--- src/rtl/mem_copy_engine_pkg.sv ---
// Shared types and constants for the block copy / fill engine.
// State encoding, default memory depth and mode codes.
package mem_copy_pkg;

    typedef enum logic [1:0] {
        ST_IDLE,
        ST_READ,
        ST_WRITE,
        ST_DONE
    } state_t;

    localparam int   DEPTH_DEFAULT = 1024;
    localparam logic MODE_COPY     = 1'b0;
    localparam logic MODE_FILL     = 1'b1;

endpackage

--- src/rtl/mem_copy_engine_if.sv ---
// Request/status handshake plus data-memory port of the copy engine.
// The engine is the master of the memory port; the slave side is core + memory.
interface mem_copy_if #(
    parameter int LEN_W = 11
);
    logic             start;
    logic             mode;
    logic [31:0]      src;
    logic [31:0]      dst;
    logic [LEN_W-1:0] len;
    logic [31:0]      pattern;
    logic             busy;
    logic             done;
    logic             error;
    logic             mem_read;
    logic             mem_write;
    logic [31:0]      address;
    logic [31:0]      write_data;
    logic [31:0]      read_data;

    modport master (
        input  start, mode, src, dst, len, pattern, read_data,
        output busy, done, error, mem_read, mem_write, address, write_data
    );

    modport slave (
        output start, mode, src, dst, len, pattern, read_data,
        input  busy, done, error, mem_read, mem_write, address, write_data
    );
endinterface

--- src/rtl/mem_copy_engine_range_check.sv ---
// Combinational request qualification: out-of-range detection and
// copy direction (descending when the destination overlaps above the source).
module range_check
    import mem_copy_pkg::*;
#(
    parameter int DEPTH = DEPTH_DEFAULT,
    parameter int LEN_W = 11
) (
    input  logic             mode,
    input  logic [31:0]      src,
    input  logic [31:0]      dst,
    input  logic [LEN_W-1:0] len,
    output logic             range_err,
    output logic             descending
);
    logic [32:0] src_end;
    logic [32:0] dst_end;

    // 33-bit sums so a source/destination near 2^32 cannot wrap into range
    assign src_end = {1'b0, src} + 33'(len);
    assign dst_end = {1'b0, dst} + 33'(len);

    assign range_err  = (dst_end > 33'(DEPTH)) ||
                        ((mode == MODE_COPY) && (src_end > 33'(DEPTH)));
    assign descending = (mode == MODE_COPY) && (dst > src) && ({1'b0, dst} < src_end);
endmodule

--- src/rtl/mem_copy_engine.sv ---
// Block copy / fill engine driving the data-memory port while busy.
// Copy alternates READ/WRITE per word; fill streams WRITE cycles only.
module mem_copy_engine
    import mem_copy_pkg::*;
#(
    parameter int DEPTH = DEPTH_DEFAULT,
    parameter int LEN_W = 11
) (
    input  logic     clk,
    input  logic     rst,
    mem_copy_if.master bus
);
    state_t           state_reg,     state_next;
    logic             mode_reg,      mode_next;
    logic             desc_reg,      desc_next;
    logic             error_reg,     error_next;
    logic [31:0]      src_cur_reg,   src_cur_next;
    logic [31:0]      dst_cur_reg,   dst_cur_next;
    logic [LEN_W-1:0] remaining_reg, remaining_next;
    logic [31:0]      pattern_reg,   pattern_next;
    logic [31:0]      buffer_reg,    buffer_next;

    logic        range_err;
    logic        descending;
    logic        busy, done, mem_read, mem_write;
    logic [31:0] address, write_data;

    range_check #(.DEPTH(DEPTH), .LEN_W(LEN_W)) u_range_check (
        .mode       (bus.mode),
        .src        (bus.src),
        .dst        (bus.dst),
        .len        (bus.len),
        .range_err  (range_err),
        .descending (descending)
    );

    always_ff @(posedge clk or negedge rst) begin
        if (!rst) begin
            state_reg     <= ST_IDLE;
            mode_reg      <= MODE_COPY;
            desc_reg      <= 1'b0;
            error_reg     <= 1'b0;
            src_cur_reg   <= '0;
            dst_cur_reg   <= '0;
            remaining_reg <= '0;
            pattern_reg   <= '0;
            buffer_reg    <= '0;
        end else begin
            state_reg     <= state_next;
            mode_reg      <= mode_next;
            desc_reg      <= desc_next;
            error_reg     <= error_next;
            src_cur_reg   <= src_cur_next;
            dst_cur_reg   <= dst_cur_next;
            remaining_reg <= remaining_next;
            pattern_reg   <= pattern_next;
            buffer_reg    <= buffer_next;
        end
    end

    always_comb begin
        state_next     = state_reg;
        mode_next      = mode_reg;
        desc_next      = desc_reg;
        error_next     = error_reg;
        src_cur_next   = src_cur_reg;
        dst_cur_next   = dst_cur_reg;
        remaining_next = remaining_reg;
        pattern_next   = pattern_reg;
        buffer_next    = buffer_reg;
        busy           = 1'b0;
        done           = 1'b0;
        mem_read       = 1'b0;
        mem_write      = 1'b0;
        address        = '0;
        write_data     = '0;

        case (state_reg)
            ST_IDLE: begin
                if (bus.start) begin
                    mode_next      = bus.mode;
                    pattern_next   = bus.pattern;
                    desc_next      = descending;
                    remaining_next = bus.len;
                    error_next     = range_err;
                    // Descending cursors start at the last word of each block
                    src_cur_next   = descending ? bus.src + 32'(bus.len) - 32'd1 : bus.src;
                    dst_cur_next   = descending ? bus.dst + 32'(bus.len) - 32'd1 : bus.dst;
                    if (range_err || (bus.len == '0))
                        state_next = ST_DONE;
                    else if (bus.mode == MODE_FILL)
                        state_next = ST_WRITE;
                    else
                        state_next = ST_READ;
                end
            end
            ST_READ: begin
                busy        = 1'b1;
                mem_read    = 1'b1;
                address     = src_cur_reg;
                buffer_next = bus.read_data;
                state_next  = ST_WRITE;
            end
            ST_WRITE: begin
                busy           = 1'b1;
                mem_write      = 1'b1;
                address        = dst_cur_reg;
                write_data     = (mode_reg == MODE_FILL) ? pattern_reg : buffer_reg;
                remaining_next = remaining_reg - 1'b1;
                src_cur_next   = desc_reg ? src_cur_reg - 32'd1 : src_cur_reg + 32'd1;
                dst_cur_next   = desc_reg ? dst_cur_reg - 32'd1 : dst_cur_reg + 32'd1;
                if (remaining_reg == LEN_W'(1))
                    state_next = ST_DONE;
                else if (mode_reg == MODE_FILL)
                    state_next = ST_WRITE;
                else
                    state_next = ST_READ;
            end
            ST_DONE: begin
                done       = 1'b1;
                state_next = ST_IDLE;
            end
            default: state_next = ST_IDLE;
        endcase
    end

    assign bus.busy       = busy;
    assign bus.done       = done;
    assign bus.error      = error_reg;
    assign bus.mem_read   = mem_read;
    assign bus.mem_write  = mem_write;
    assign bus.address    = address;
    assign bus.write_data = write_data;
endmodule

--- src/flat_wrapper.sv ---
// flat-port wrapper written by rule: the top's interface ports become plain ports
module mem_copy_engine_flat import mem_copy_pkg::*;
#(
    parameter int DEPTH = DEPTH_DEFAULT,
    parameter int LEN_W = 11
)
  (clk, rst, bus_start, bus_mode, bus_src, bus_dst, bus_len, bus_pattern, bus_read_data, bus_busy, bus_done, bus_error, bus_mem_read, bus_mem_write, bus_address, bus_write_data);
  mem_copy_if #(.LEN_W(LEN_W)) bus_i ();
  input  logic clk;
  input  logic rst;
  input wire logic [$bits(bus_i.start)-1:0] bus_start;
  input wire logic [$bits(bus_i.mode)-1:0] bus_mode;
  input wire logic [$bits(bus_i.src)-1:0] bus_src;
  input wire logic [$bits(bus_i.dst)-1:0] bus_dst;
  input wire logic [$bits(bus_i.len)-1:0] bus_len;
  input wire logic [$bits(bus_i.pattern)-1:0] bus_pattern;
  input wire logic [$bits(bus_i.read_data)-1:0] bus_read_data;
  output wire logic [$bits(bus_i.busy)-1:0] bus_busy;
  output wire logic [$bits(bus_i.done)-1:0] bus_done;
  output wire logic [$bits(bus_i.error)-1:0] bus_error;
  output wire logic [$bits(bus_i.mem_read)-1:0] bus_mem_read;
  output wire logic [$bits(bus_i.mem_write)-1:0] bus_mem_write;
  output wire logic [$bits(bus_i.address)-1:0] bus_address;
  output wire logic [$bits(bus_i.write_data)-1:0] bus_write_data;
  assign bus_i.start = bus_start;
  assign bus_i.mode = bus_mode;
  assign bus_i.src = bus_src;
  assign bus_i.dst = bus_dst;
  assign bus_i.len = bus_len;
  assign bus_i.pattern = bus_pattern;
  assign bus_i.read_data = bus_read_data;
  assign bus_busy = bus_i.busy;
  assign bus_done = bus_i.done;
  assign bus_error = bus_i.error;
  assign bus_mem_read = bus_i.mem_read;
  assign bus_mem_write = bus_i.mem_write;
  assign bus_address = bus_i.address;
  assign bus_write_data = bus_i.write_data;
  mem_copy_engine #(.DEPTH(DEPTH), .LEN_W(LEN_W)) u_core (.clk(clk), .rst(rst), .bus(bus_i));
endmodule
--- config.mk ---
export PLATFORM = ihp-sg13g2
export DESIGN_NAME = mem_copy_engine_flat
export DESIGN_NICKNAME = d
export VERILOG_FILES = /design/src/rtl/mem_copy_engine_pkg.sv /design/src/rtl/mem_copy_engine_if.sv /design/src/rtl/mem_copy_engine_range_check.sv /design/src/rtl/mem_copy_engine.sv /design/src/flat_wrapper.sv
export SDC_FILE = /design/constraint.sdc
export NUM_CORES = 1
export LEC_CHECK = 0
export BUFFER_PORTS_ARGS = -buffer_cell sg13g2_buf_2
export CORE_UTILIZATION = 60
export DETAILED_ROUTE_END_ITERATION = 6
export PLACE_DENSITY = 0.79
export SETUP_SLACK_MARGIN = 0.02
export SLEW_MARGIN = 20
export SYNTH_ARGS = -nofsm -noshare
export SYNTH_HDL_FRONTEND = slang
export SYNTH_HIERARCHICAL = 1
export SYNTH_SLANG_ARGS = --single-unit
--- constraint.sdc ---
create_clock -name clk -period 5.1 [get_ports clk]
set_input_delay 1.02 -clock clk [delete_from_list [all_inputs] [get_ports clk]]
set_output_delay 1.02 -clock clk [all_outputs]
set_load 0.05 [all_outputs]
* Word level (Yosys, flattened, before mapping)
Index checks and enable logic that the tools add are counted.
** Storage, ports and cells
- Word-level logic and storage cells :: 64
- Output and inout bits :: 69
- Register bits after elaboration :: 144
** Cells by class
- Bitwise logic cells :: 1
- Reduce and logical (&&, ||, !) cells :: 11
- Equality and inequality tests :: 5
- $lt $le $gt $ge :: 4
- Muxes and demuxes :: 23
- Add/sub/neg operators :: 11
** Operators by type and width (number)
- two-way mux 32 bit :: 8
- case mux 32 bit (2 select lines) :: 3
- subtractor 32 x 1 -> 32 bit, second input constant :: 4
- adder 32 x 11 -> 33 bit :: 2
- > comparator 33 x 11 -> 1 bit, second input constant :: 2
- adder 32 x 1 -> 32 bit, second input constant :: 2
- adder 32 x 11 -> 32 bit :: 2
- < comparator 32 x 33 -> 1 bit :: 1
- > comparator 32 bit :: 1
- case mux 11 bit (2 select lines) :: 1
- == test 11 x 1 -> 1 bit, second input constant :: 1
- zero test 11 bit :: 1
- two-way mux 11 bit :: 1
- subtractor 11 x 1 -> 11 bit, second input constant :: 1
- two-way mux 2 bit :: 5
- case mux 2 bit (4 select lines) :: 1
- == test 2 bit, second input constant :: 2
- two-way mux 1 bit :: 4
- AND reduction 2 bit :: 2
- logical AND 1 bit :: 3
- == test 2 x 1 -> 1 bit, second input constant :: 1
- zero test 2 bit :: 1
- logical OR 1 bit :: 2
- inequality test 2 bit, second input constant :: 1
- 3 further kinds :: 3

* Logic depth before layout (Yosys ltp)
Gate-level depths: netlist of run 1.
- Word-level depth :: 8
- Mapped depth :: 25

* Cells and area by module
The synthesis of run 1 kept the hierarchy.
** By module, submodules not included
- mem_copy_engine :: cells an instance 1875, area an instance 24879.4 um^2, instances 1
- range_check :: cells an instance 718, area an instance 7353.1 um^2, instances 1

* Worst setup path before layout of run 1
Ideal clock, no wire load.
- Path type :: in2reg
- Start point :: input bus_src[2]
- End point :: register u_core.dst_cur_reg[23]
- Arrival :: 3.634 ns
- Stages :: 23
- Library setup time :: 0.128 ns
- Buffers on the path :: 8
- Path slack :: 1.338 ns
- Data required time :: 4.972 ns
- Cell sequence :: buf_8 > o21ai_1 > a21o_1 > o21ai_1 > buf_4 > nand4_1 > buf_4 > a221oi_1 > buf_8 > and4_1 > nand2_1 > mux2_1 > nor4_2 > a221oi_1 > o21ai_1 > a21oi_2 > buf_1 > buf_1 > buf_1 > buf_1 > nand2_1 > xor2_1 > o21ai_1
** On the way
- Cells in the longest elaborated chain, start to end :: 6
- Elaborated cells on any way between the ends :: 8
- Classes of those cells :: add/sub: 1; order compare: 2; mux: 3; reduce/logical: 2
** RTL lines
- start, declared :: RTL line flat_wrapper.sv:13 : input wire logic [$bits(bus_i.src)-1:0] bus_src;
- adder 32 x 11 -> 33 bit or > comparator 32 bit (tied branches) :: RTL line mem_copy_engine_range_check.sv:20, mem_copy_engine_range_check.sv:25
- < comparator 32 x 33 -> 1 bit or logical AND 1 bit (tied branches) :: RTL line mem_copy_engine_range_check.sv:25 : assign descending = (mode == MODE_COPY) && (dst > src) && ({1'b0, dst} < src_end);
- logical AND 1 bit (*) :: RTL line mem_copy_engine_range_check.sv:25
- named net u_core.descending :: RTL line mem_copy_engine.sv:24 : logic descending;
- two-way mux 32 bit (*) :: RTL line mem_copy_engine.sv:88 : dst_cur_next = descending ? bus.dst + 32'(bus.len) - 32'd1 : bus.dst;
- two-way mux 32 bit (*) :: RTL line mem_copy_engine.sv:80 : if (bus.start) begin
- case mux 32 bit (2 select lines) (*) :: RTL line mem_copy_engine.sv:78 : case (state_reg)
- end signal, assigned :: RTL line mem_copy_engine.sv:54 : dst_cur_reg <= dst_cur_next;
- end, declared :: RTL line mem_copy_engine.sv:18 : logic [31:0] dst_cur_reg, dst_cur_next;
Mark *: on every way through the listed nets, which the timed path passes. The rest lies on a longest branch. The select of a mux whose other input is x is not followed.
A chain may end at the register's enable or synchronous reset.

* Final worst setup path of run 1
- Start point :: input bus_src[5]
- End point :: register u_core.src_cur_reg[6]
** On the way
- Cells in the longest elaborated chain, start to end :: 6
- Elaborated cells on any way between the ends :: 10
- Classes of those cells :: add/sub: 3; order compare: 2; mux: 3; reduce/logical: 2
** RTL lines
- adder 32 x 11 -> 33 bit or > comparator 32 bit (tied branches) :: RTL line mem_copy_engine_range_check.sv:20, mem_copy_engine_range_check.sv:25
- < comparator 32 x 33 -> 1 bit or logical AND 1 bit (tied branches) :: RTL line mem_copy_engine_range_check.sv:25
- logical AND 1 bit (*) :: RTL line mem_copy_engine_range_check.sv:25
- named net u_core.descending :: RTL line mem_copy_engine.sv:24
- two-way mux 32 bit (*) :: RTL line mem_copy_engine.sv:87 : src_cur_next = descending ? bus.src + 32'(bus.len) - 32'd1 : bus.src;
- two-way mux 32 bit (*) :: RTL line mem_copy_engine.sv:80
- case mux 32 bit (2 select lines) (*) :: RTL line mem_copy_engine.sv:78
- end signal, assigned :: RTL line mem_copy_engine.sv:53 : src_cur_reg <= src_cur_next;
- end, declared :: RTL line mem_copy_engine.sv:17 : logic [31:0] src_cur_reg, src_cur_next;
Marked as above.

==> metrics.md, run 1 <==
| Metric | Value |
|---|---|
| Failing checks | max-fanout violations |
| Relative slew slack | 0.8239 |
| Synth unique cells | 45 |
| Share of the synthesized area in the top cell type | 0.2189 |
| Largest area contributor in the netlist | dfrbpq_1 |
| Worst-Margin Slew | 441.6 ps |
| Pwr Total | 7.050 mW |
| Post-synth top cells | 242 x buf_1, 236 x o21ai_1, 175 x nand2_1 |
| Setup violators final | 0 |
| Ys flop type | dfrbpq_1 |
| Io pins | 212 |
| Crit path DAT | 4630 ps |
| Vias in the first global route | 18.60k |
| Pwr/cell area | 209.1 mW/mm^2 |
| Critical Path RT | 5340 ps |
| Crit path time final | 4390 ps |
| Setup crit end kind | flip-flop |
| Final Cycle Share | 0.8608 |
| Largest net degree at the start of global routing | 17 |
| Clock Sink Count | 144 |
| Worst clock skew | 15.35 ps |
| Worst path slowest cell | a221oi_1 |
| FF+latch count, synth | 144 |
| CTS Hold Bufs | 0 |
| Synth warnings | 5 |
| CP cell instances | buf_2 -> buf_1 -> o21ai_1 -> a21o_1 -> a21oi_1 -> nand4_1 -> a221oi_1 -> buf_1 -> and4_1 -> or4_1 -> a22oi_1 -> nand3_1 -> nor3_2 -> a221oi_1 -> a21oi_2 -> inv_1 -> buf_2 -> buf_1 -> nor2_1 -> xnor2_1 -> mux2_1 -> a21oi_1 |
| Status | finished with violations |
| CP bufs+invs | 6 |
| CP max FO | 8 |
| Cell count after synthesis | 2593 |
| Gr usage total | 0.1388 |
| Taps Inserted | 0 |
| GRT Residual Overflow | 0 |
| Gp weighted congestion | 0.5584 |
| Routed len/inst | 28.24 um |
| Buffers on Ports | 211 |
| Reg2reg end | u_core/buffer_reg[6] |
| Share of layout cells above drive strength 1 | 0.1156 |
| Die ar. | 0.07118 mm^2 |
| Delay-heaviest family, CP | compound AO/OA/AOI/OAI gates |
| Syn Area/Cell | 12.43 um^2 |
| Die Height | 266.8 um |
| Fmax achieved | 0.2278 GHz |
| Total Wirelength | 78160 um |
| Worst min-delay path endpoint | u_core/remaining_reg[10] |
| Clock buffer depth | 3 |
| Final net count | 2897 |
| Via count | 19.72k |
| Most instantiated library cell after synthesis | buf_1 |
| Cts bufs inserted | 49 |
| Startpoint Class | primary input |
| Worst vdd ir | 6.645 mV |
| Fillers | 2805 |
| R2R Path Start | u_core/state_reg[0] |
| Slew Limit Fails | 0 |
| Max H-tree Level | 5 |
| Starting Density | 0.6143 |
| WS Path Type | in -> reg |
| ANT cells | 0 |
| Area grow syn2layout | 4.570% |
| Hold Crit Class | reg -> reg |
| Max Cap Viol | 0 |
| Vias per cell | 7.124 |
| CORE AREA | 0.05247 mm^2 |
| # DRC | 0 |
| Clock latency at the later pin of the worst-skew pair | 380 ps |
| Area of the mapped netlist | 0.03224 mm^2 |
| ANT nets after route | 0 |
| Min-delay src | u_core/remaining_reg[10] |
| Resize count post-CTS | 0 |
| Worst hold path cell count | 2 |
| Area contributors post-synth | dfrbpq_1 22%, o21ai_1 6.6%, buf_1 5.4% |
| Area taken by multi-input logic gates | 0.02053 mm^2 |
| Sequential cell area | 0.007054 mm^2 |
| Drt pass-1 iters | 5 |
| Initial antenna violation count | 0 |
| CP dominant cell by count | buf_1 |
| Max stage delay on crit path | 410 ps |
| Clk slew on worst S/H paths | 30 ps |
| LEAKAGE | 1348 nW |
| Detailed Route Iter0 Violations | 1706 |
| Post-CTS Setup Repair Bufs | 0 |
| CTS tree | done |
| Die width | 266.8 um |
| Setup TNS | 0 ps |
| R2R Setup Slk | 2290 ps |
| RSZ-0062 raised after global routing | false |
| First-pass GRT wire length | 122600 um |
| Hold Vio Cnt, Final | 0 |
| Max-fanout violation count | 1 |
| Final core utilization | 0.6424 |
| Rows | 60 |
| Hpwl dp | 62900 um |
| Syn_nets | 2736 |
| Register area share after synthesis | 0.2189 |
| R2R depth | 9 |
| Root Buffer | buf_8 |
worst max path at each step:
stage / from / endpoint / depth (start not counted)
finish: bus_src[5] / u_core/src_cur_reg[6] / 22
global route: bus_src[5] / u_core/src_cur_reg[6] / 23
CTS: bus_src[5] / u_core/src_cur_reg[6] / 22
detailed placement: bus_src[5] / u_core/src_cur_reg[6] / 22
global placement: bus_src[5] / u_core/src_cur_reg[6] / 23
floorplan: bus_src[2] / u_core/dst_cur_reg[23] / 23
placed cells by master (no fill, tap or decap), types with 2 or more instances in the layout:
master,synthesis,final
nor2_1,173,173
or3_2,2,2
or3_1,22,22
buf_2,40,216
inv_2,2,2
nor4_1,50,50
or2_1,35,35
nand4_1,58,58
buf_16,11,16
and3_1,34,34
nor2b_1,35,35
a21oi_2,12,12
nand2b_1,94,94
nand2_1,175,175
buf_8,38,33
and4_2,2,2
a22oi_1,106,106
nor3_2,5,5
xor2_1,51,51
nor2_2,7,7
nand3b_1,20,20
or4_1,14,14
nand3_1,129,129
xnor2_1,100,100
inv_1,135,151
nand2_2,2,2
a221oi_1,59,59
a21oi_1,159,159
and2_1,65,65
nor4_2,12,12
mux2_2,2,2
buf_1,242,252
a21o_1,49,49
mux2_1,95,95
nor3_1,112,112
o21ai_1,236,236
and4_1,30,30
dfrbpq_1,144,144
or2_2,4,4
worst min-delay path: stages, from the launching register on:
cell,delay (ps)
dfrbpq_1,180
inv_1,50
a22oi_1,50
layer usage:
layer | up-vias | GRT usage | part of all wire | routed length (um)
Metal1 | 9455 | - | - | -
Metal2 | 9226 | 0.3357 | 0.46 | 36230
Metal3 | 1021 | 0.2242 | 0.46 | 36110
Metal4 | 16 | 0.007080 | 0.074 | 5760
Metal5 | - | 0 | 0.00073 | 57
layout make-up:
class | count | area share
Clock buffer | 49 | 0.04462
Clock inverter | 16 | 0.002584
Timing Repair Buffer | 468 | 0.1124
Inverter | 137 | 0.02223
Multi-Input combinational cell | 1954 | 0.6089
Sequential cell | 144 | 0.2093
logic make-up after synthesis:
logic type	count (synthesis)	share of synthesized area
compound gates	622	0.1986
xor+xnor	151	0.06800
buf+inv	495	0.1444
flops	144	0.2189
mux	97	0.05471
simple gates	1084	0.3154
power breakdown:
group / switching [mW] / internal [mW]
logic: 1.92 / 1.10
clock network: 0.426 / 0.939
registers: 0.369 / 2.30
metrics by stage:
step                      std cells  setup slack [ps]  hold slack [ps]  area, um^2
after floorplan                2593              1338            262.6       32240
after global placement         2703             651.0            280.3       32120
final                          2768             710.0            306.7       33710
after global routing           2768             580.8            324.5       33710
after detailed placement       2703             488.3            299.4       32120
after CTS                      2768             857.2            306.9       33710
Power figures use the tool's default switching activity.
==> inputs of run 2 (changes only) <==
--- a/config.mk
+++ b/config.mk
@@ -6,6 +6,7 @@
 export NUM_CORES = 1
 export LEC_CHECK = 0
 export BUFFER_PORTS_ARGS = -buffer_cell sg13g2_buf_2
+export CORE_MARGIN = 20
 export CORE_UTILIZATION = 60
 export DETAILED_ROUTE_END_ITERATION = 6
 export PLACE_DENSITY = 0.79
@@ -15,3 +16,4 @@
 export SYNTH_HDL_FRONTEND = slang
 export SYNTH_HIERARCHICAL = 1
 export SYNTH_SLANG_ARGS = --single-unit
+export TNS_END_PERCENT = 5
==> metrics.md, run 2 (synthesized netlist as in run 1, its figures left out) <==
| Metric | Value |
|---|---|
| Status | finished with violations (unchanged) |
| Failing checks | max-fanout violations (unchanged) |
| Largest net degree at the start of global routing | 17 (unchanged) |
| Setup crit end kind | flip-flop (unchanged) |
| Critical Path RT | 5330 ps (was 5340 ps) |
| Clock latency at the later pin of the worst-skew pair | 370 ps (was 380 ps) |
| Final net count | 2899 (was 2897) |
| RSZ-0062 raised after global routing | false (unchanged) |
| Crit path time final | 4201 ps (was 4390 ps) |
| Die width | 271.8 um (was 266.8 um) |
| LEAKAGE | 1337 nW (was 1348 nW) |
| ANT cells | 0 (unchanged) |
| Clk slew on worst S/H paths | 30 ps (about the same) |
| Taps Inserted | 0 (unchanged) |
| CORE AREA | 0.05247 mm^2 (unchanged) |
| Final Cycle Share | 0.8238 (was 0.8608) |
| Gr usage total | 0.1354 (was 0.1388) |
| Vias in the first global route | 18.62k (was 18.60k) |
| Starting Density | 0.6143 (unchanged) |
| Routed len/inst | 28.47 um (was 28.24 um) |
| Rows | 60 (unchanged) |
| CP max FO | 8 (unchanged) |
| Slew Limit Fails | 0 (unchanged) |
| Setup violators final | 0 (unchanged) |
| Die ar. | 0.07387 mm^2 (was 0.07118 mm^2) |
| Die Height | 271.8 um (was 266.8 um) |
| Drt pass-1 iters | 5 (unchanged) |
| Via count | 19.74k (was 19.72k) |
| Hold Vio Cnt, Final | 0 (unchanged) |
| Io pins | 212 (unchanged) |
| Max Cap Viol | 0 (unchanged) |
| CTS Hold Bufs | 0 (unchanged) |
| Gp weighted congestion | 0.5400 (was 0.5584) |
| Root Buffer | buf_8 (unchanged) |
| First-pass GRT wire length | 121600 um (was 122600 um) |
| Worst-Margin Slew | 455.4 ps (was 441.6 ps) |
| Most used cells in the layout excluding fill and tap cells | 258 x buf_1, 236 x o21ai_1, 212 x buf_2 (was 252 x buf_1, 236 x o21ai_1, 216 x buf_2) |
| Hpwl dp | 63490 um (was 62900 um) |
| Area grow syn2layout | 4.593% (was 4.570%) |
| Crit path DAT | 4430 ps (was 4630 ps) |
| Post-CTS Setup Repair Bufs | 0 (unchanged) |
| Clock Sink Count | 144 (unchanged) |
| Vias per cell | 7.127 (was 7.124) |
| R2R Setup Slk | 2860 ps (was 2290 ps) |
| ANT nets after route | 0 (unchanged) |
| Resize count post-CTS | 0 (unchanged) |
| CTS tree | done (unchanged) |
| Buffers on Ports | 211 (unchanged) |
| Most common cell after layout, fill and taps aside | buf_1 (unchanged) |
| Initial antenna violation count | 0 (unchanged) |
| Worst clock skew | 8.443 ps (was 15.35 ps) |
| Setup TNS | 0 ps (unchanged) |
| Detailed Route Iter0 Violations | 1621 (was 1706) |
| Cts bufs inserted | 49 (unchanged) |
| Share of layout cells above drive strength 1 | 0.1141 (was 0.1156) |
| Clock buffer depth | 3 (unchanged) |
| Max-fanout violation count | 1 (unchanged) |
| Final core utilization | 0.6426 (was 0.6424) |
| Total Wirelength | 78870 um (was 78160 um) |
| # DRC | 0 (unchanged) |
| Relative slew slack | 0.8184 (was 0.8239) |
| Worst vdd ir | 2.456 mV (was 6.645 mV) |
| Max H-tree Level | 5 (unchanged) |
| WS Path Type | in -> reg (unchanged) |
| Fmax achieved | 0.2380 GHz (was 0.2278 GHz) |
| Pwr/cell area | 209.7 mW/mm^2 (was 209.1 mW/mm^2) |
| Startpoint Class | primary input (unchanged) |
| Hold Crit Class | reg -> reg (unchanged) |
| GRT Residual Overflow | 0 (unchanged) |
## run 2: path summary, 6_finish.rpt
path / startpoint / endpoint / cells past startpoint
max: bus_src[5] / u_core/dst_cur_reg[10] / 22
min: u_core/remaining_reg[8] / u_core/remaining_reg[8] / 2
max reg2reg: u_core/src_cur_reg[1] / u_core/src_cur_reg[23] / 10
min reg2reg: u_core/remaining_reg[8] / u_core/remaining_reg[8] / 2
max in group asynchronous: rst / u_core/remaining_reg[7] / 6
min in group asynchronous: rst / u_core/pattern_reg[26] / 1
## run 2: metal layers
metal / vias to the layer above / track usage / routed length [um]
Metal5: - / 0.0002813 / 123
Metal4: 26 / 0.01059 / 6208
Metal3: 1106 / 0.2208 / 36440
Metal2: 9158 / 0.3211 / 36100
Metal1: 9452 / - / -
## run 2: per-stage QoR
| step | std cells | instance area (um^2) | hold slack, ps | total power [mW] | worst slack [ps] |
|---|---|---|---|---|---|
| floorplan | 2593 | 32240 | 262.6 | 4.898 | 1338 |
| global placement | 2705 | 32130 | 281.7 | 5.544 | 684.1 |
| detailed placement | 2705 | 32130 | 283.8 | 5.617 | 608.6 |
| CTS | 2770 | 33720 | 291.3 | 7.016 | 987.9 |
| global route | 2770 | 33720 | 317.9 | 7.404 | 581.9 |
| finish | 2770 | 33720 | 297.9 | 7.069 | 898.5 |
## run 2: worst max-delay path: stages
cell and delay (ps):
buf_2 80, buf_1 160, a21o_1 170, a221oi_1 80
o21ai_1 110, nand3_1 250, a221oi_1 450, buf_1 200
nand2b_1 100, nand4_1 140, a22oi_1 140, nand3_1 140
nor3_2 120, a221oi_1 120, a21oi_2 180, buf_2 160
buf_1 190, buf_1 150, buf_1 150, nand2_1 70
mux2_1 130, o21ai_1 100
## run 2: area by class of cell
| class | instances | area, um^2 |
|---|---|---|
| Fill cell | 2857 | 18760 |
| Multi-Input combinational cell | 1954 | 20530 |
| Inverter | 137 | 749.3 |
| Clock buffer | 49 | 1504 |
| Timing Repair Buffer | 470 | 3796 |
| Clock inverter | 16 | 87.09 |
| Sequential cell | 144 | 7054 |
## run 2: power by group
group,internal [mW],switching (mW)
combinational,1.10,1.93
clock,0.939,0.429
sequential,2.30,0.373
